<file path="src/rtl/smvm_row_sequencer_if.sv">
// -----------------------------------------------------------------------------
// smvm_row_sequencer_if
// Bundles the signals of the SMVM row sequencer. This covers the row-descriptor
// handshake, the element fetch handshake, and the accumulator and status
// strobes.
//
// Modports:
//   master - the row sequencer. It accepts descriptors and drives fetch
//            requests and strobes.
//   slave  - the surrounding pipeline. This is the row-pointer reader plus the
//            fetch/MAC unit.
//
// Signals:
//   desc_valid/desc_ready/desc_base/desc_nnz/desc_last : row descriptor in
//   elem_valid/elem_ready/elem_addr/elem_last          : element fetch out
//   acc_clear, row_done, row_empty, mat_done           : one-cycle strobes
//   busy, rows_done                                    : status
// -----------------------------------------------------------------------------
interface smvm_row_sequencer_if #(
    parameter int ADDR_W = 32,
    parameter int LEN_W  = 16
);
    logic              desc_valid;
    logic              desc_ready;
    logic [ADDR_W-1:0] desc_base;
    logic [LEN_W-1:0]  desc_nnz;
    logic              desc_last;

    logic              elem_valid;
    logic              elem_ready;
    logic [ADDR_W-1:0] elem_addr;
    logic              elem_last;

    logic              acc_clear;
    logic              row_done;
    logic              row_empty;
    logic              mat_done;
    logic              busy;
    logic [31:0]       rows_done;

    modport master (
        input  desc_valid, desc_base, desc_nnz, desc_last, elem_ready,
        output desc_ready, elem_valid, elem_addr, elem_last,
               acc_clear, row_done, row_empty, mat_done, busy, rows_done
    );

    modport slave (
        output desc_valid, desc_base, desc_nnz, desc_last, elem_ready,
        input  desc_ready, elem_valid, elem_addr, elem_last,
               acc_clear, row_done, row_empty, mat_done, busy, rows_done
    );
endinterface

</file>
<file path="src/rtl/smvm_row_sequencer.sv">
// -----------------------------------------------------------------------------
// smvm_row_sequencer
// Walks one sparse-matrix row at a time. It takes a row descriptor (base
// address and nonzero count) and issues one element fetch request per nonzero,
// at contiguous addresses. The walk is bracketed by an accumulator-clear pulse
// at the start and a row-done pulse at the end. Outputs depend on registered
// state only.
//
// Ports:
//   clk  - clock; all state updates on posedge
//   rst  - synchronous active-high reset
//   bus  - smvm_row_sequencer_if.master (descriptor in, fetch out, strobes)
// -----------------------------------------------------------------------------
module smvm_row_sequencer #(
    parameter int ADDR_W = 32,
    parameter int LEN_W  = 16
) (
    input  logic                 clk,
    input  logic                 rst,
    smvm_row_sequencer_if.master bus
);

    typedef enum logic [1:0] {
        ST_IDLE  = 2'd0,
        ST_ISSUE = 2'd1,
        ST_DONE  = 2'd2
    } state_e;

    state_e            state_q,     state_d;
    logic [ADDR_W-1:0] addr_q,      addr_d;
    logic [LEN_W-1:0]  cnt_q,       cnt_d;      // nonzeros still to issue
    logic              last_q,      last_d;     // row is the matrix's final row
    logic              empty_q,     empty_d;    // row had zero nonzeros
    logic              clear_q,     clear_d;    // acc_clear pulse register
    logic [31:0]       rows_done_q, rows_done_d;

    // NOTE: every variable gets its default before the case statement, so no
    // path leaves a value unassigned and no latch is inferred.
    always_comb begin
        state_d     = state_q;
        addr_d      = addr_q;
        cnt_d       = cnt_q;
        last_d      = last_q;
        empty_d     = empty_q;
        clear_d     = 1'b0;
        rows_done_d = rows_done_q;

        case (state_q)
            ST_IDLE: begin
                // desc_ready is high in IDLE, so desc_valid alone is the handshake.
                if (bus.desc_valid) begin
                    addr_d  = bus.desc_base;
                    cnt_d   = bus.desc_nnz;
                    last_d  = bus.desc_last;
                    clear_d = 1'b1;
                    if (bus.desc_nnz == '0) begin
                        empty_d = 1'b1;
                        state_d = ST_DONE;
                    end else begin
                        empty_d = 1'b0;
                        state_d = ST_ISSUE;
                    end
                end
            end

            ST_ISSUE: begin
                if (bus.elem_ready) begin
                    addr_d = addr_q + ADDR_W'(1);   // wraps modulo 2^ADDR_W
                    cnt_d  = cnt_q - LEN_W'(1);
                    // Leaving at a count of one means cnt never underflows.
                    if (cnt_q == LEN_W'(1)) begin
                        state_d = ST_DONE;
                    end
                end
            end

            ST_DONE: begin
                rows_done_d = rows_done_q + 32'd1;
                state_d     = ST_IDLE;
            end

            default: state_d = ST_IDLE;
        endcase
    end

    // NOTE: state registers use non-blocking assignments, and reset is sampled
    // only at the clock edge. A reset mid-row therefore abandons the row at
    // that edge, without a row_done.
    always_ff @(posedge clk) begin
        if (rst) begin
            state_q     <= ST_IDLE;
            addr_q      <= '0;
            cnt_q       <= '0;
            last_q      <= 1'b0;
            empty_q     <= 1'b0;
            clear_q     <= 1'b0;
            rows_done_q <= '0;
        end else begin
            state_q     <= state_d;
            addr_q      <= addr_d;
            cnt_q       <= cnt_d;
            last_q      <= last_d;
            empty_q     <= empty_d;
            clear_q     <= clear_d;
            rows_done_q <= rows_done_d;
        end
    end

    assign bus.desc_ready = (state_q == ST_IDLE);
    assign bus.elem_valid = (state_q == ST_ISSUE);
    assign bus.elem_addr  = addr_q;
    assign bus.elem_last  = (state_q == ST_ISSUE) && (cnt_q == LEN_W'(1));
    assign bus.acc_clear  = clear_q;
    assign bus.row_done   = (state_q == ST_DONE);
    assign bus.row_empty  = (state_q == ST_DONE) && empty_q;
    assign bus.mat_done   = (state_q == ST_DONE) && last_q;
    assign bus.busy       = (state_q != ST_IDLE);
    assign bus.rows_done  = rows_done_q;

endmodule

</file>
<file path="src/flat_wrapper.sv">
// flat-port wrapper written by rule: the top's interface ports become plain ports
module smvm_row_sequencer_flat 
#(
    parameter int ADDR_W = 32,
    parameter int LEN_W  = 16
)
  (clk, rst, bus_desc_valid, bus_desc_base, bus_desc_nnz, bus_desc_last, bus_elem_ready, bus_desc_ready, bus_elem_valid, bus_elem_addr, bus_elem_last, bus_acc_clear, bus_row_done, bus_row_empty, bus_mat_done, bus_busy, bus_rows_done);
  smvm_row_sequencer_if #(.ADDR_W(ADDR_W), .LEN_W(LEN_W)) bus_i ();
  input  logic clk;
  input  logic rst;
  input wire logic [$bits(bus_i.desc_valid)-1:0] bus_desc_valid;
  input wire logic [$bits(bus_i.desc_base)-1:0] bus_desc_base;
  input wire logic [$bits(bus_i.desc_nnz)-1:0] bus_desc_nnz;
  input wire logic [$bits(bus_i.desc_last)-1:0] bus_desc_last;
  input wire logic [$bits(bus_i.elem_ready)-1:0] bus_elem_ready;
  output wire logic [$bits(bus_i.desc_ready)-1:0] bus_desc_ready;
  output wire logic [$bits(bus_i.elem_valid)-1:0] bus_elem_valid;
  output wire logic [$bits(bus_i.elem_addr)-1:0] bus_elem_addr;
  output wire logic [$bits(bus_i.elem_last)-1:0] bus_elem_last;
  output wire logic [$bits(bus_i.acc_clear)-1:0] bus_acc_clear;
  output wire logic [$bits(bus_i.row_done)-1:0] bus_row_done;
  output wire logic [$bits(bus_i.row_empty)-1:0] bus_row_empty;
  output wire logic [$bits(bus_i.mat_done)-1:0] bus_mat_done;
  output wire logic [$bits(bus_i.busy)-1:0] bus_busy;
  output wire logic [$bits(bus_i.rows_done)-1:0] bus_rows_done;
  assign bus_i.desc_valid = bus_desc_valid;
  assign bus_i.desc_base = bus_desc_base;
  assign bus_i.desc_nnz = bus_desc_nnz;
  assign bus_i.desc_last = bus_desc_last;
  assign bus_i.elem_ready = bus_elem_ready;
  assign bus_desc_ready = bus_i.desc_ready;
  assign bus_elem_valid = bus_i.elem_valid;
  assign bus_elem_addr = bus_i.elem_addr;
  assign bus_elem_last = bus_i.elem_last;
  assign bus_acc_clear = bus_i.acc_clear;
  assign bus_row_done = bus_i.row_done;
  assign bus_row_empty = bus_i.row_empty;
  assign bus_mat_done = bus_i.mat_done;
  assign bus_busy = bus_i.busy;
  assign bus_rows_done = bus_i.rows_done;
  smvm_row_sequencer #(.ADDR_W(ADDR_W), .LEN_W(LEN_W)) u_core (.clk(clk), .rst(rst), .bus(bus_i));
endmodule
</file>
<file path="config.mk">
export PLATFORM = asap7
export DESIGN_NAME = smvm_row_sequencer_flat
export DESIGN_NICKNAME = d
export VERILOG_FILES = /design/src/rtl/smvm_row_sequencer_if.sv /design/src/rtl/smvm_row_sequencer.sv /design/src/flat_wrapper.sv
export SDC_FILE = /design/constraint.sdc
export NUM_CORES = 1
export LEC_CHECK = 0
export BUFFER_PORTS_ARGS = -buffer_cell BUFx3_ASAP7_75t_R
export CAP_MARGIN = 20
export CORE_ASPECT_RATIO = 1.4
export CORE_MARGIN = 1.2
export CORE_UTILIZATION = 35
export CORNER = BC
export CTS_CLUSTER_SIZE = 25
export DETAILED_ROUTE_END_ITERATION = 8
export SLEW_MARGIN = 20
export SYNTH_ARGS = -nofsm -noshare
export SYNTH_HDL_FRONTEND = slang
export SYNTH_SLANG_ARGS = --single-unit
</file>
<file path="constraint.sdc">
# times in ps, capacitances in fF
create_clock -name clk -period 336 [get_ports clk]
set_clock_uncertainty 20 [all_clocks]
set_input_delay 33.6 -clock clk [delete_from_list [all_inputs] [get_ports clk]]
set_output_delay 33.6 -clock clk [all_outputs]
set_load 0.5 [all_outputs]
</file>
<file path="asap7_excerpts/config.mk">
# Excerpt of asap7/config.mk
# A value set with ?= is a default, which the design's own settings replace.
export DONT_USE_CELLS          = *x1p*_ASAP7* *xp*_ASAP7*
export DONT_USE_CELLS          += SDF* ICG*
export IO_PLACER_H             ?= M4
export IO_PLACER_V             ?= M5
export PLACE_DENSITY ?= 0.60
export MIN_ROUTING_LAYER       ?= M2
export MIN_CLK_ROUTING_LAYER   ?= M4
export MAX_ROUTING_LAYER       ?= M7
</file>
<file path="asap7_excerpts/tech.lef">
# Excerpt of asap7/lef/asap7_tech_1x_201209.lef
LAYER M1
  TYPE ROUTING ;
  DIRECTION VERTICAL ;
  PITCH 0.036 ;
  WIDTH 0.018 ;
END M1
LAYER M2
  TYPE ROUTING ;
  DIRECTION HORIZONTAL ;
  WIDTH 0.018 ;
  PITCH 0.045 0.036 ;
END M2
LAYER M3
  TYPE ROUTING ;
  DIRECTION VERTICAL ;
  PITCH 0.036 ;
  WIDTH 0.018 ;
END M3
LAYER M4
  TYPE ROUTING ;
  DIRECTION HORIZONTAL ;
  PITCH 0.048 ;
  WIDTH 0.024 ;
END M4
LAYER M5
  TYPE ROUTING ;
  DIRECTION VERTICAL ;
  PITCH 0.048 ;
  WIDTH 0.024 ;
END M5
LAYER M6
  TYPE ROUTING ;
  DIRECTION HORIZONTAL ;
  PITCH 0.064 ;
  WIDTH 0.032 ;
END M6
LAYER M7
  TYPE ROUTING ;
  DIRECTION VERTICAL ;
  PITCH 0.064 ;
  WIDTH 0.032 ;
  TYPE ROUTING ;
  DIRECTION VERTICAL ;
END M7
# Excerpt of asap7/lef/asap7sc7p5t_28_R_1x_220121a.lef
SITE asap7sc7p5t
  CLASS CORE ;
  SIZE 0.054 BY 0.270 ;
END asap7sc7p5t
</file>
<file path="asap7_excerpts/setRC.tcl">
# Excerpt of asap7/setRC.tcl
# kohm/um and fF/um, for estimates until the routed wires are extracted.
set_layer_rc -layer M2 -resistance 4.62311E-02 -capacitance 1.84542E-01
set_layer_rc -layer M3 -resistance 3.63251E-02 -capacitance 1.53955E-01
set_layer_rc -layer M4 -resistance 2.03083E-02 -capacitance 1.89434E-01
set_layer_rc -layer M5 -resistance 1.93005E-02 -capacitance 1.71593E-01
set_layer_rc -layer M6 -resistance 1.18619E-02 -capacitance 1.76146E-01
set_layer_rc -layer M7 -resistance 1.25311E-02 -capacitance 1.47030E-01
set_wire_rc -signal -resistance 3.23151E-02 -capacitance 1.73323E-01
set_wire_rc -clock -resistance 5.13971E-02 -capacitance 1.44549E-01
</file>
<file path="asap7_excerpts/cells.lib">
/* An excerpt, not the whole library; the values are those that the flow read. Cells: for some kinds
   of gate, the type with the most instances after synthesis of the first run. Some cells of the
   worst setup path after synthesis of the first run are included. Delay tables are given for some
   arcs of that path. Where several tables fit an arc's edges, the slowest sets its delay; tables
   that set no delay on this path are left out. The other tables are samples, cut to their first
   index points. Units and nominal conditions, the same in each file, are given once. Everything
   else is left out. */
/* asap7/lib/NLDM/asap7sc7p5t_AO_RVT_FF_nldm_211120.lib.gz */
library (asap7sc7p5t_AO_RVT_FF_nldm_211120) {
  delay_model : table_lookup;
  capacitive_load_unit (1,ff);
  leakage_power_unit : "1pW";
  time_unit : "1ps";
  voltage_unit : "1V";
  nom_temperature : 0;
  nom_voltage : 0.77;
  operating_conditions (PVT_0P77V_0C) {
    process : 1;
    temperature : 0;
    voltage : 0.77;
  }
  cell (AO21x1_ASAP7_75t_R) {
    area : 0.08748;
    leakage_power () {
      value : 82.0151;
    }
    pin (Y) {
      direction : output;
      function : "(A1 * A2) + (B)";
    }
    pin (A1) {
      direction : input;
      capacitance : 0.620008;
    }
    pin (A2) {
      direction : input;
      capacitance : 0.634173;
    }
    pin (B) {
      direction : input;
      capacitance : 0.634463;
    }
  }
}
/* asap7/lib/NLDM/asap7sc7p5t_INVBUF_RVT_FF_nldm_220122.lib.gz */
library (asap7sc7p5t_INVBUF_RVT_FF_nldm_211120) {
  power_lut_template (power_template_7x7_x1) {
    variable_1 : input_transition_time;
    variable_2 : total_output_net_capacitance;
  }
  cell (INVx1_ASAP7_75t_R) {
    area : 0.04374;
    leakage_power () {
      value : 32.6162;
    }
    pin (Y) {
      direction : output;
      function : "!A";
      internal_power () {
        related_pin : "A";
        rise_power (power_template_7x7_x1) {
          index_1 ("5, 10, 20");
          index_2 ("0.72, 1.44, 2.88");
          values ( \
            "0.156114, 0.160783, 0.164614", \
            "0.150311, 0.153121, 0.155965", \
            "0.152338, 0.153436, 0.154352" \
          );
        }
      }
    }
    pin (A) {
      direction : input;
      capacitance : 0.683716;
    }
  }
}
/* asap7/lib/NLDM/asap7sc7p5t_OA_RVT_FF_nldm_211120.lib.gz */
library (asap7sc7p5t_OA_RVT_FF_nldm_211120) {
  lu_table_template (delay_template_7x7_x1) {
    variable_1 : input_net_transition;
    variable_2 : total_output_net_capacitance;
  }
  cell (OA211x2_ASAP7_75t_R) {
    area : 0.11664;
    pin (Y) {
      direction : output;
      function : "(A1 * B * C) + (A2 * B * C)";
      timing () {
        related_pin : "B";
        timing_sense : positive_unate;
        timing_type : combinational;
        when : "(A1 * !A2 * C)";
        cell_rise (delay_template_7x7_x1) {
          index_1 ("5, 10, 20, 40, 80, 160, 320");
          index_2 ("1.44, 2.88, 5.76, 11.52, 23.04, 46.08, 92.16");
          values ( \
            "19.9853, 22.859, 27.6357, 35.9594, 51.4934, 81.8854, 142.439", \
            "21.0047, 23.8775, 28.6563, 36.9866, 52.5196, 82.9174, 143.468", \
            "23.1398, 26.0131, 30.7879, 39.1017, 54.6335, 85.0333, 145.587", \
            "26.4805, 29.3783, 34.2161, 42.6223, 58.17, 88.5883, 149.136", \
            "31.1731, 34.1676, 39.0616, 47.5133, 63.1819, 93.7542, 154.264", \
            "36.3598, 39.571, 44.6272, 53.0895, 68.7343, 99.3143, 159.993", \
            "40.5788, 44.1709, 49.7275, 58.5501, 74.2858, 104.497, 165.414" \
          );
        }
      }
    }
    pin (A1) {
      direction : input;
      capacitance : 0.541166;
    }
    pin (A2) {
      direction : input;
      capacitance : 0.570419;
    }
    pin (B) {
      direction : input;
      capacitance : 0.437017;
    }
    pin (C) {
      direction : input;
      capacitance : 0.447261;
    }
  }
}
/* asap7/lib/NLDM/asap7sc7p5t_SIMPLE_RVT_FF_nldm_211120.lib.gz */
library (asap7sc7p5t_SIMPLE_RVT_FF_nldm_250407) {
  lu_table_template (delay_template_7x7) {
    variable_1 : input_net_transition;
    variable_2 : total_output_net_capacitance;
  }
  cell (OR3x1_ASAP7_75t_R) {
    area : 0.08748;
    cell_leakage_power : 72.8067;
    leakage_power () {
      value : 72.8067;
    }
    pin (Y) {
      direction : output;
      function : "(A) + (B) + (C)";
    }
    pin (A) {
      direction : input;
      capacitance : 0.653695;
    }
    pin (B) {
      direction : input;
      capacitance : 0.613187;
    }
    pin (C) {
      direction : input;
      capacitance : 0.646268;
    }
  }
  cell (OR4x2_ASAP7_75t_R) {
    area : 0.11664;
    pin (Y) {
      direction : output;
      function : "(A) + (B) + (C) + (D)";
      timing () {
        related_pin : "B";
        timing_sense : positive_unate;
        timing_type : combinational;
        cell_fall (delay_template_7x7) {
          index_1 ("5, 10, 20, 40, 80, 160, 320");
          index_2 ("1.44, 2.88, 5.76, 11.52, 23.04, 46.08, 92.16");
          values ( \
            "29.8717, 33.1507, 38.3997, 46.9631, 61.7912, 89.2768, 142.968", \
            "30.8259, 34.1029, 39.3493, 47.9398, 62.7563, 90.2492, 143.932", \
            "32.9434, 36.2135, 41.4584, 50.0531, 64.878, 92.3593, 146.064", \
            "37.3771, 40.6596, 45.8911, 54.5205, 69.3496, 96.8391, 150.498", \
            "44.4799, 47.8801, 53.2879, 62.0729, 77.0979, 104.695, 158.35", \
            "56.2807, 59.8286, 65.4319, 74.3739, 89.5481, 117.317, 171.186", \
            "75.3103, 79.1121, 85.0391, 94.3249, 109.75, 137.565, 191.492" \
          );
        }
      }
    }
    pin (A) {
      direction : input;
      capacitance : 0.656953;
    }
    pin (B) {
      direction : input;
      capacitance : 0.61397;
    }
    pin (C) {
      direction : input;
      capacitance : 0.611683;
    }
    pin (D) {
      direction : input;
      capacitance : 0.629715;
    }
  }
}
/* asap7/lib/NLDM/asap7sc7p5t_SEQ_RVT_FF_nldm_220123.lib */
library (asap7sc7p5t_SEQ_RVT_FF_nldm_220123) {
  power_lut_template (passive_power_template_7x1) {
    variable_1 : input_transition_time;
  }
  cell (DFFHQNx1_ASAP7_75t_R) {
    area : 0.2916;
    leakage_power () {
      value : 150.698;
    }
    pin (QN) {
      direction : output;
      function : "IQN";
    }
    pin (CLK) {
      direction : input;
      capacitance : 0.52201;
      internal_power () {
        when : "(!D * !QN)";
        fall_power (passive_power_template_7x1) {
          index_1 ("5, 10");
          values ( \
            "0.729938, 0.724046" \
          );
        }
      }
    }
    pin (D) {
      direction : input;
      capacitance : 0.62135;
    }
    ff (IQN,IQNN) {
      clocked_on : "CLK";
      next_state : "!D";
    }
  }
}
</file>
# After elaboration in Yosys (flattened, before gate mapping)
# Cells that the tools add are included.
[classes] n_addsub=3 eq_ne=6 n_mux=13 bitwise_logic=1 n_reduce_logical=11
[ops] op="32-bit by 1-bit adder with 32-bit output, second input constant" n=2
[ops] op="32-bit 2-to-1 mux" n=2
[ops] op="32-bit one-hot mux with 2 select lines" n=1
[ops] op="16-bit 2-to-1 mux" n=2
[ops] op="16-bit one-hot mux with 2 select lines" n=1
[ops] op="16-bit by 1-bit equality test with 1-bit output, second input constant" n=1
[ops] op="16-bit logical NOT" n=1
[ops] op="16-bit by 1-bit subtractor with 16-bit output, second input constant" n=1
[ops] op="2-bit 2-to-1 mux" n=4
[ops] op="3-bit AND reduction" n=2
[ops] op="2-bit inequality test, second input constant" n=2
[ops] op="2-bit one-hot mux with 2 select lines" n=1
[ops] op="2-bit nonzero test" n=2
[ops] op="1-bit logical AND" n=3
[ops] op="2-bit by 1-bit equality test with 1-bit output, second input constant" n=1
[ops] op="2-bit equality test, second input constant" n=1
[ops] op="2-bit logical NOT" n=1
[ops] op="1-bit 2-to-1 mux" n=2
[ops] op="2-bit by 1-bit inequality test with 1-bit output, second input constant" n=1
[ops] op="2-bit AND reduction" n=1
[ops] op="2-bit OR reduction" n=1
[ops] op="1-bit inverter" n=1
[totals] reg_bits=85 in_bits=53 out_inout_bits=72 elab_cells=41

# Longest topological paths before layout
# Gate-level depths: netlist of the first run.
[logic_depth] ltp_word=4 ltp_mapped=8

# Least setup slack after synthesis of the first run
# OpenSTA, ideal clock, no wires.
[synth_path] kind="register to register" startpoint="register u_core.addr_q[1], in the netlist u_core.bus.elem_addr[1]" endpoint="register u_core.addr_q[25], in the netlist u_core.bus.elem_addr[25]" setup_ps=15.2 t_arrival_ps=213.2 slack_ps=87.6 stages_incl_launch_ff=8 cell_sequence="DFFHQNx1 > OR4x1 > BUFx4f > OR4x2 > BUFx6f > OR4x1 > NAND3x1 > OA211x2"
[synth_via] elab_chain_cells=3
[synth_rtl] element="from (decl)" line_no="smvm_row_sequencer.sv:30" rtl="logic [ADDR_W-1:0] addr_q, addr_d;"
[synth_rtl] element="from (signal assigned)" line_no="smvm_row_sequencer.sv:100" rtl="addr_q <= addr_d;"
[synth_rtl] element="32-bit by 1-bit adder with 32-bit output" line_no="smvm_row_sequencer.sv:68" rtl="addr_d = addr_q + ADDR_W'(1);"
[synth_rtl] element="32-bit 2-to-1 mux" line_no="smvm_row_sequencer.sv:67" rtl="if (bus.elem_ready) begin"
[synth_rtl] element="32-bit one-hot mux with 2 select lines" line_no="smvm_row_sequencer.sv:48" rtl="case (state_q)"
# Every way passes these cells. The select of a mux whose other input is x is not followed.
# A chain may end at the register's enable or synchronous reset.

# Final worst setup path of the first run
[layout_path] startpoint="register u_core.state_q[0]" endpoint="output bus_elem_valid"
[layout_via] elab_chain_cells=1
[layout_rtl] element="from (decl)" line_no="smvm_row_sequencer.sv:29" rtl="state_e state_q, state_d;"
[layout_rtl] element="from (signal assigned)" line_no="smvm_row_sequencer.sv:99" rtl="state_q <= state_d;"
[layout_rtl] element="2-bit by 1-bit equality test with 1-bit output" line_no="smvm_row_sequencer.sv:110" rtl="assign bus.elem_valid = (state_q == ST_ISSUE);"
[layout_rtl] element="to (decl)" line_no="flat_wrapper.sv:17" rtl="output wire logic [$bits(bus_i.elem_valid)-1:0] bus_elem_valid;"
# Every way passes these cells.

# Use of the excerpt's cells after synthesis of the first run
[synth_cell_usage] lib_cell="INVx1" n=100 total_area_um2=4.374
[synth_cell_usage] lib_cell="DFFHQNx1" n=85 total_area_um2=24.786
[synth_cell_usage] lib_cell="OR3x1" n=50 total_area_um2=4.374
[synth_cell_usage] lib_cell="AO21x1" n=48 total_area_um2=4.199
[synth_cell_usage] lib_cell="OA211x2" n=30 total_area_um2=3.499
[synth_cell_usage] lib_cell="OR4x2" n=2 total_area_um2=0.233
[synth_cell_usage] lib_cell="other types (33)" n=318 total_area_um2=34.671
[synth_cell_usage] lib_cell="total" n=633 total_area_um2=76.137

# Cell delays on the worst setup path before layout of the first run
# OpenSTA, ideal clock, no wires.
[synth_path_start] kind="register to register" launch_clock_arrival_ps=0.0
[synth_arcs] lib_cell="DFFHQNx1" pins="CLK to QN" edge_in_out="rise to fall" in_slew_ps=0.0 load_cap_fF=3.94 arc_delay_ps=43.3
[synth_arcs] lib_cell="OR4x1" pins="B to Y" edge_in_out="fall to fall" in_slew_ps=29.7 load_cap_fF=1.09 arc_delay_ps=30.2
[synth_arcs] lib_cell="BUFx4f" pins="A to Y" edge_in_out="fall to fall" in_slew_ps=12.2 load_cap_fF=7.32 arc_delay_ps=18.4
[synth_arcs] lib_cell="OR4x2" pins="B to Y" edge_in_out="fall to fall" in_slew_ps=12.5 load_cap_fF=4.48 arc_delay_ps=37.5
[synth_arcs] lib_cell="BUFx6f" pins="A to Y" edge_in_out="fall to fall" in_slew_ps=20.0 load_cap_fF=8.67 arc_delay_ps=19.5
[synth_arcs] lib_cell="OR4x1" pins="C to Y" edge_in_out="fall to fall" in_slew_ps=11.1 load_cap_fF=1.85 arc_delay_ps=30.3
[synth_arcs] lib_cell="NAND3x1" pins="C to Y" edge_in_out="fall to rise" in_slew_ps=16.0 load_cap_fF=0.44 arc_delay_ps=13.7
[synth_arcs] lib_cell="OA211x2" pins="B to Y" edge_in_out="rise to rise" in_slew_ps=14.3 load_cap_fF=0.62 arc_delay_ps=20.3
[synth_capture] t_arrival_ps=213.2 t_required_ps=300.8 slack_ps=87.6

==> impl_metrics.json, run 1 <==
{
  "run_status": "finished clean",
  "fp.coreArea_um2": 215,
  "final-setup-viol-count": 0,
  "crit_type": "reg -> out",
  "p_switching_uw": 337,
  "drv_slew": 0,
  "grt.m2_usage_pct": 17.6,
  "dr.pass1.iters": 4,
  "ys_types": 39,
  "synthCells": 633,
  "first_global_vias": 6416,
  "most-common-layout-cells": "BUFx3 (135), INVx1 (100), DFFHQNx1 (85)",
  "final_common_cell": "BUFx3",
  "maxSlewHeadroom_pct": 67.0,
  "vias_per_cell": 7.13,
  "grt_util_all_layers_pct": 8.15,
  "cts.sinks": 85,
  "hold_viol": 0,
  "clk_pin_slew_ps": 19,
  "avgSynthCellArea_um2": 0.120,
  "worstPathMaxFanout": 22,
  "period_needed_ps": 307,
  "clock_path_buffers": 2,
  "fin_cells": 937,
  "period_share_pct": 91.4,
  "boundaryPins": 125,
  "holdCritPathClass": "in -> reg",
  "yosys_warnings": 1,
  "wl_um": 1980,
  "synthTopCellsByArea": "DFFHQNx1 (33%), INVx1 (5.7%), OR3x1 (5.7%)",
  "grt_use_m3_pct": 17.2,
  "cts-resized-gates": 0,
  "drt_iter0_drc": 146,
  "dpl.cell_count": 857,
  "fmax_mhz": 3260,
  "p_sw_share_pct": 30.1,
  "num_antenna_cells": 0,
  "die_h_um": 19.9,
  "synth_top_area_share_pct": 32.6,
  "initial_utilization_pct": 35.5,
  "cts_root_buffer": "BUFx4",
  "nNetsFinal": 857,
  "rsz0062_at_grt": "no",
  "p_int_uw": 782,
  "setup-tns-final_ps": 0,
  "htreeDepth": 3,
  "combPwrFrac_pct": 29.2,
  "seq_area_frac_synth_pct": 32.6,
  "cap_violations": 0,
  "vias": 6685,
  "cts_tree": "done",
  "powerDensity_mw_per_mm2": 11700,
  "p_clk_share_pct": 28.5,
  "wl_per_cell_um": 2.11,
  "clock_latency_ps": 50,
  "m4_usage_pct": 1.88,
  "area_growth_pct": 25.8,
  "peakVddDrop_mv": 2.74,
  "syn-num-nets": 686,
  "worstSetupStartpointType": "flip-flop",
  "drc": 0,
  "ys_ff_latch": 85,
  "leakage_uw": 0.0580,
  "critPathCaptureType": "output pin",
  "grt_pass1_wl_um": 3150,
  "rows": 64,
  "busiest_layer": "M2",
  "die_w_um": 14.9,
  "routabilityCongestion": 0.567,
  "port_buffers": 124,
  "share_seq_of_total_power_pct": 42.3,
  "grt_overflow": 0,
  "netlist_area_um2": 76.1,
  "grt_max_degree": 32,
  "cp_data_required_time_ps": 282,
  "worst_pin_slew_ps": 105,
  "drive_gt1_share_pct": 41.0,
  "crit_arrival_ps": 254,
  "dieArea_um2": 295,
  "numCtsBuffers": 9,
  "ant_nets": 0,
  "yosys.area.top_type": "DFFHQNx1",
  "dpl.hpwl_um": 1490
}
==> power by group through the flow <==
stage / logic (uW) / clock network (uW) / registers (uW)
5_1_grt: 342 / 332 / 476
4_1_cts: 327 / 322 / 473
3_5_place_dp: 306 / 0 / 487
3_3_place_gp: 305 / 0 / 487
2_1_floorplan: 230 / 0 / 479
6_report: 326 / 319 / 473
==> flip-flops by register name, indices dropped and copies added, names as in the netlist <==
name / flops
u_core.cnt_q: 16
u_core.state_q: 2
u_core.bus.acc_clear: 1
u_core.bus.rows_done: 32
u_core.last_q: 1
u_core.empty_q: 1
u_core.bus.elem_addr: 32
==> layout make-up <==
class                   count  area [um2]
multi-input cells         407        43.7
clock buffers              16        2.36
repair buffers            201        16.8
inverters                 100        4.37
well taps                 128        3.73
flip-flops and latches     85        24.8
fillers                  1109         119
==> worst paths after layout <==
path | from | end | slack (ps) | cells after the start
setup / recovery | u_core.state_q[0]$_SDFFE_PP0P_ | bus_elem_valid | 29 | 6
hold / removal | bus_desc_nnz[9] | u_core.cnt_q[9]$_SDFFE_PP0P_ | 2 | 5
setup reg to reg | u_core.bus.rows_done[7]$_SDFFE_PP0P_ | u_core.bus.rows_done[21]$_SDFFE_PP0P_ | 55 | 5
hold reg to reg | u_core.cnt_q[12]$_SDFFE_PP0P_ | u_core.cnt_q[12]$_SDFFE_PP0P_ | 23 | 1
==> synthesized netlist by cell type (all sizes together) <==
cell	number
INV	100
DFFHQN	85
OR3	53
AO21	48
BUF	41
OR4	34
OA211	30
AND2	27
AND3	25
OAI21	22
OR5	22
OA21	20
NAND2	18
XNOR2	18
OR2	15
AOI221	14
AND4	13
AOI21	10
NOR2	10
AO32	7
AO221	3
AOI211	3
OAI22	3
AND5	2
NAND3	2
NOR3	2
OA33	2
AO22	1
AOI22	1
OA22	1
OA31	1
==> per-stage QoR <==
stage	setup slack [ps]	power, uW	utilization (%)	area (um2)	hold slack (ps)
final	28.8	1120	44.6	95.8	2.10
after global routing	15.7	1150	44.6	95.8	0.233
after CTS	27.3	1120	44.6	95.8	0.278
after detailed placement	56.1	793	41.3	88.7	23.1
after global placement	61.2	791	41.3	88.7	22.5
after floorplan	87.6	708	-	76.1	10.3
==> worst max-delay path, stage by stage (launching register included) <==
cell      delay (ps)
DFFHQNx1          47
INVx1             17
BUFx3             29
NAND2x1           17
INVx1             38
BUFx6f            32
BUFx3             18
==> per-layer routing <==
metal | wire length (um) | up-vias
M1 | - | 2606
M2 | 738 | 3566
M3 | 997 | 427
M4 | 159 | 86
M5 | 84 | 0
M6 | 0 | 0
M7 | 0 | -
==> repair_timing <==
| action | 4_1_cts | 5_1_grt |
|---|---|---|
| hold buffers | 64 | 0 |
| setup buffers | 0 | 0 |
| hold endpoints to repair | 47 | 0 |
==> cell families (layout without fill, tap and decap cells) <==
| family | after synthesis | after routing | share of synthesized area [%] |
|---|---|---|---|
| xor gates and xnor gates | 18 | 18 | 3.87 |
| buffers and inverters | 141 | 317 | 10.0 |
| and+or+nand+nor | 223 | 223 | 28.0 |
| AOI/OAI and AO/OA | 166 | 166 | 25.6 |
| DFF | 85 | 85 | 32.6 |
No activity file was read; power rests on OpenSTA's default activity.
==> run 2: changes to the inputs <==
--- a/config.mk
+++ b/config.mk
@@ -7,7 +7,7 @@
 export LEC_CHECK = 0
 export BUFFER_PORTS_ARGS = -buffer_cell BUFx3_ASAP7_75t_R
 export CAP_MARGIN = 20
-export CORE_ASPECT_RATIO = 1.4
+export CORE_ASPECT_RATIO = 0.5
 export CORE_MARGIN = 1.2
 export CORE_UTILIZATION = 35
 export CORNER = BC
==> run 2 against run 1 <==
Cell count fell by 5.3%; sequential power barely moved; critical path depth rose by 1; total power fell by 6.8%; count of clock-buffer cells in the layout fell by 1; core utilization fell by 0.71 points; register-to-register slack barely moved; worst setup slack got worse by 15 ps; global-route usage barely moved.
==> impl_metrics.json, run 2 (synthesis results as in run 1) <==
{
  "run_status": "finished clean",
  "cts_root_buffer": "BUFx4",
  "final_common_cell": "BUFx3",
  "clock_path_buffers": 2,
  "numCtsBuffers": 9,
  "drt_iter0_drc": 116,
  "drc": 0,
  "crit_arrival_ps": 268,
  "worstPathMaxFanout": 35,
  "maxSlewHeadroom_pct": 70.6,
  "cts.sinks": 85,
  "grt_pass1_wl_um": 3130,
  "num-fill-cells": 1132,
  "fmax_mhz": 3110,
  "regArea_um2": 24.8,
  "grt_overflow": 0,
  "rsz0062_at_grt": "no",
  "peakVddDrop_mv": 2.84,
  "rows": 38,
  "fp.coreArea_um2": 213,
  "cts-resized-gates": 0,
  "vias_per_cell": 7.49,
  "die_h_um": 12.8,
  "drive_gt1_share_pct": 41.2,
  "crit_type": "reg -> out",
  "ff2ff_path_depth": 8,
  "routabilityCongestion": 0.543,
  "period_share_pct": 95.8,
  "most-common-layout-cells": "BUFx3 (134), INVx1 (100), DFFHQNx1 (85)",
  "preCtsSetupSlack_ps": 56.4,
  "boundaryPins": 125,
  "cts_tree": "done",
  "dieArea_um2": 298,
  "wl_um": 1990,
  "fin_hold_ws_ps": 4.24,
  "nNetsFinal": 860,
  "ant_nets": 0,
  "leakage_uw": 0.0572,
  "area_growth_pct": 23.0,
  "wl_per_cell_um": 2.24,
  "num_antenna_cells": 0,
  "setup_slack_ps": 14.1,
  "die_w_um": 23.3,
  "critPathCaptureType": "output pin",
  "htreeDepth": 3,
  "min_from": "bus_desc_base[7]",
  "grt.m2_usage_pct": 18.6,
  "dpl_cell_area_um2": 87.0,
  "holdCritPathClass": "in -> reg",
  "r2r_start": "u_core.state_q[0]$_SDFFE_PP0P_",
  "setup-tns-final_ps": 0,
  "clock_latency_ps": 50,
  "cap_violations": 0,
  "grt_max_degree": 38,
  "postLayoutCellArea_um2": 93.7,
  "period_needed_ps": 322,
  "startpoint": "u_core.state_q[0]$_SDFFE_PP0P_",
  "m4_usage_pct": 2.89,
  "busiest_layer": "M2",
  "hold_depth": 5,
  "clk_pin_slew_ps": 19,
  "hold_viol": 0,
  "grt_use_m3_pct": 15.7,
  "vias": 6648,
  "grt_util_all_layers_pct": 8.12,
  "dpl.hpwl_um": 1420,
  "cp_data_required_time_ps": 282,
  "multi_input_area_um2": 43.7,
  "worst_pin_slew_ps": 94.0,
  "drv_slew": 0,
  "initial_utilization_pct": 35.7,
  "dr.pass1.iters": 4,
  "port_buffers": 124,
  "powerDensity_mw_per_mm2": 11100,
  "worstSetupStartpointType": "flip-flop",
  "first_global_vias": 6259,
  "final-setup-viol-count": 0
}
## run 2: final cells by class
cell class                 count  share of cell area, %
multi-input combinational    407                   46.7
sequential                    85                   26.5
timing repair buffer         204                   18.0
inverter                     100                   4.67
tap                           76                   2.37
clock buffer                  15                   1.76
## run 2: metrics by stage
stage,total power (uW),instances,util [%]
4_1_cts,1050,886,43.9
5_1_grt,1080,887,43.9
3_5_place_dp,790,803,40.8
2_1_floorplan,708,633,-
3_3_place_gp,789,803,40.8
6_report,1040,887,43.9
## run 2: final timing paths
kind / slack, ps / to
max: 14 / bus_elem_last
min: 4 / u_core.bus.elem_addr[7]$_SDFFE_PP0P_
max reg2reg: 57 / u_core.bus.elem_addr[20]$_SDFFE_PP0P_
min reg2reg: 23 / u_core.cnt_q[13]$_SDFFE_PP0P_
## run 2: layer usage
| layer | up-vias | wire length, um |
|---|---|---|
| M1 | 2611 | - |
| M2 | 3539 | 788 |
| M3 | 391 | 940 |
| M4 | 107 | 177 |
| M5 | 0 | 80 |
| M6 | 0 | 0 |
| M7 | - | 0 |
## run 2: power breakdown
group	switching, uW	internal (uW)	leakage [uW]	total [uW]
clock network	132	113	0.00126	245
registers	42.7	430	0.0138	473
logic	155	169	0.0421	325
## run 2: timing repair
item | CTS | global route
setup buffers | 0 | 0
endpoints found under the hold margin | 47 | 1
hold buffers | 68 | 1
## run 2: worst max-delay path, stage by stage, from the launching register on
cell and delay [ps]:
DFFHQNx1 44, INVx1 21, BUFx3 42, NAND2x1 21, INVx1 8, BUFx3 36
AND2x2 28, BUFx3 12
==> run 3: changes to the inputs <==
--- a/config.mk
+++ b/config.mk
@@ -13,6 +13,7 @@
 export CORNER = BC
 export CTS_CLUSTER_SIZE = 25
 export DETAILED_ROUTE_END_ITERATION = 8
+export SETUP_SLACK_MARGIN = 40.0
 export SLEW_MARGIN = 20
 export SYNTH_ARGS = -nofsm -noshare
 export SYNTH_HDL_FRONTEND = slang
==> run 3 against run 2 <==
First-iteration DRC count decreased by 6.9%; total power is 0.21% higher; highest routed layer unchanged; largest cell class unchanged; routed wire length down 0.20%; global-route usage about the same; critical endpoint unchanged; sequential power hardly changed; cell count grew 0.11%; final area grew 0.31%; sequential cell count stayed put; combinational power hardly changed.
==> impl_metrics.json, run 3 (synthesis results as in run 1) <==
{
  "rows": 38,
  "dieArea_um2": 298,
  "htreeDepth": 3,
  "multi_input_area_um2": 43.7,
  "drt_iter0_drc": 108,
  "port_buffers": 124,
  "cpMaxStageDelayCell": "DFFHQNx1",
  "drive_gt1_share_pct": 41.5,
  "regArea_um2": 24.8,
  "hold_viol": 0,
  "worstSetupStartpointType": "flip-flop",
  "wl_per_cell_um": 2.23,
  "wl_um": 1980,
  "peakVddDrop_mv": 2.84,
  "wl_m2_um": 787,
  "ant_nets": 0,
  "cp_data_required_time_ps": 282,
  "final-setup-viol-count": 0,
  "powerDensity_mw_per_mm2": 11100,
  "first_global_vias": 6267,
  "clock_path_buffers": 2,
  "postLayoutCellArea_um2": 94.0,
  "vias_per_cell": 7.57,
  "crit_type": "reg -> out",
  "die_w_um": 23.3,
  "setup-tns-final_ps": 0,
  "boundaryPins": 125,
  "dpl_cell_area_um2": 87.0,
  "cap_violations": 0,
  "grt_overflow": 0,
  "holdCritPathClass": "in -> reg",
  "cp_cell_sequence": "INVx2 -> BUFx10 -> NAND2x1 -> INVx1 -> BUFx6f -> AND2x2 -> BUFx3",
  "maxSlewHeadroom_pct": 70.5,
  "dr_wl_m3_um": 934,
  "fmax_mhz": 3550,
  "worst_pin_slew_ps": 94.4,
  "worstPathMaxFanout": 35,
  "cts_root_buffer": "BUFx4",
  "period_needed_ps": 282,
  "dr.pass1.iters": 3,
  "clock_latency_ps": 50,
  "initial_utilization_pct": 35.7,
  "cts.sinks": 85,
  "grt_max_degree": 38,
  "critPathMaxStageDelay_ps": 46,
  "wl_m4_um": 181,
  "run_status": "finished clean",
  "fp.coreArea_um2": 213,
  "grt_pass1_wl_um": 3130,
  "drv_slew": 0,
  "final_common_cell": "BUFx3",
  "numCtsBuffers": 9,
  "critPathCaptureType": "output pin",
  "clk_pin_slew_ps": 20,
  "dpl.hpwl_um": 1420,
  "rsz0062_at_grt": "no",
  "die_h_um": 12.8,
  "cts_tree": "done",
  "period_share_pct": 83.9,
  "p_total_uw": 1050,
  "nNetsFinal": 861,
  "area_growth_pct": 23.4,
  "num_antenna_cells": 0,
  "most-common-layout-cells": "BUFx3 (133), INVx1 (99), DFFHQNx1 (84)",
  "vias": 6721,
  "routabilityCongestion": 0.543,
  "grt_util_all_layers_pct": 8.12,
  "leakage_uw": 0.0576,
  "crit_arrival_ps": 228,
  "num-fill-cells": 1137,
  "drc": 0
}
-- run 3: area by class of cell --
type                    count  share of cell area (%)
multi-input cells         407                    46.6
well taps                  76                    2.36
inverters                 100                    4.67
repair buffers            205                    18.3
flip-flops and latches     85                    26.4
clock buffers              15                    1.75
-- run 3: layer usage --
metal	up-vias	track usage (%)	part of all wire, %
M7	-	0	0
M6	0	0	0
M5	0	2.34	4.0
M4	106	2.89	9.1
M3	421	15.7	47
M2	3582	18.6	40
M1	2612	-	-
-- run 3: power breakdown --
part           total [uW]  internal (uW)  switching [uW]
clock                 245            113             132
combinational         327            171             156
sequential            473            430            42.6
total                1050            714             331
-- run 3: final timing paths --
path	to	start	cells after the start	slack, ps
setup / recovery	bus_elem_last	u_core.state_q[0]$_SDFFE_PP0P_	7	54
hold / removal	u_core.bus.elem_addr[7]$_SDFFE_PP0P_	bus_desc_base[7]	5	4
setup reg to reg	u_core.bus.rows_done[21]$_SDFFE_PP0P_	u_core.bus.rows_done[7]$_SDFFE_PP0P_	5	62
hold reg to reg	u_core.cnt_q[13]$_SDFFE_PP0P_	u_core.cnt_q[13]$_SDFFE_PP0P_	1	23
-- run 3: stage by stage --
step | worst slack, ps | hold WS, ps | util [%] | cells
after floorplan | 87.6 | 10.3 | - | 633
after global placement | 58.5 | 22.4 | 40.8 | 803
after detailed placement | 56.4 | 22.3 | 40.8 | 803
after CTS | 40.3 | 0.00184 | 44.0 | 886
after global routing | 44.1 | 1.07 | 44.0 | 888
final | 54.2 | 3.90 | 44.0 | 888
-- run 3: what timing repair did --
| action | in CTS | in global routing |
|---|---|---|
| setup buffers | 0 | 1 |
| endpoints found under the hold margin | 47 | 1 |
| hold buffers | 68 | 1 |
| resized for setup | 9 | 2 |
| setup endpoints to repair | 2 | 4 |
-- run 3: critical path, delay by kind of cell (launching register included) --
kind	cells	cell delay (ps)
simple gates	2	38
flops	1	46
buf+inv	5	85
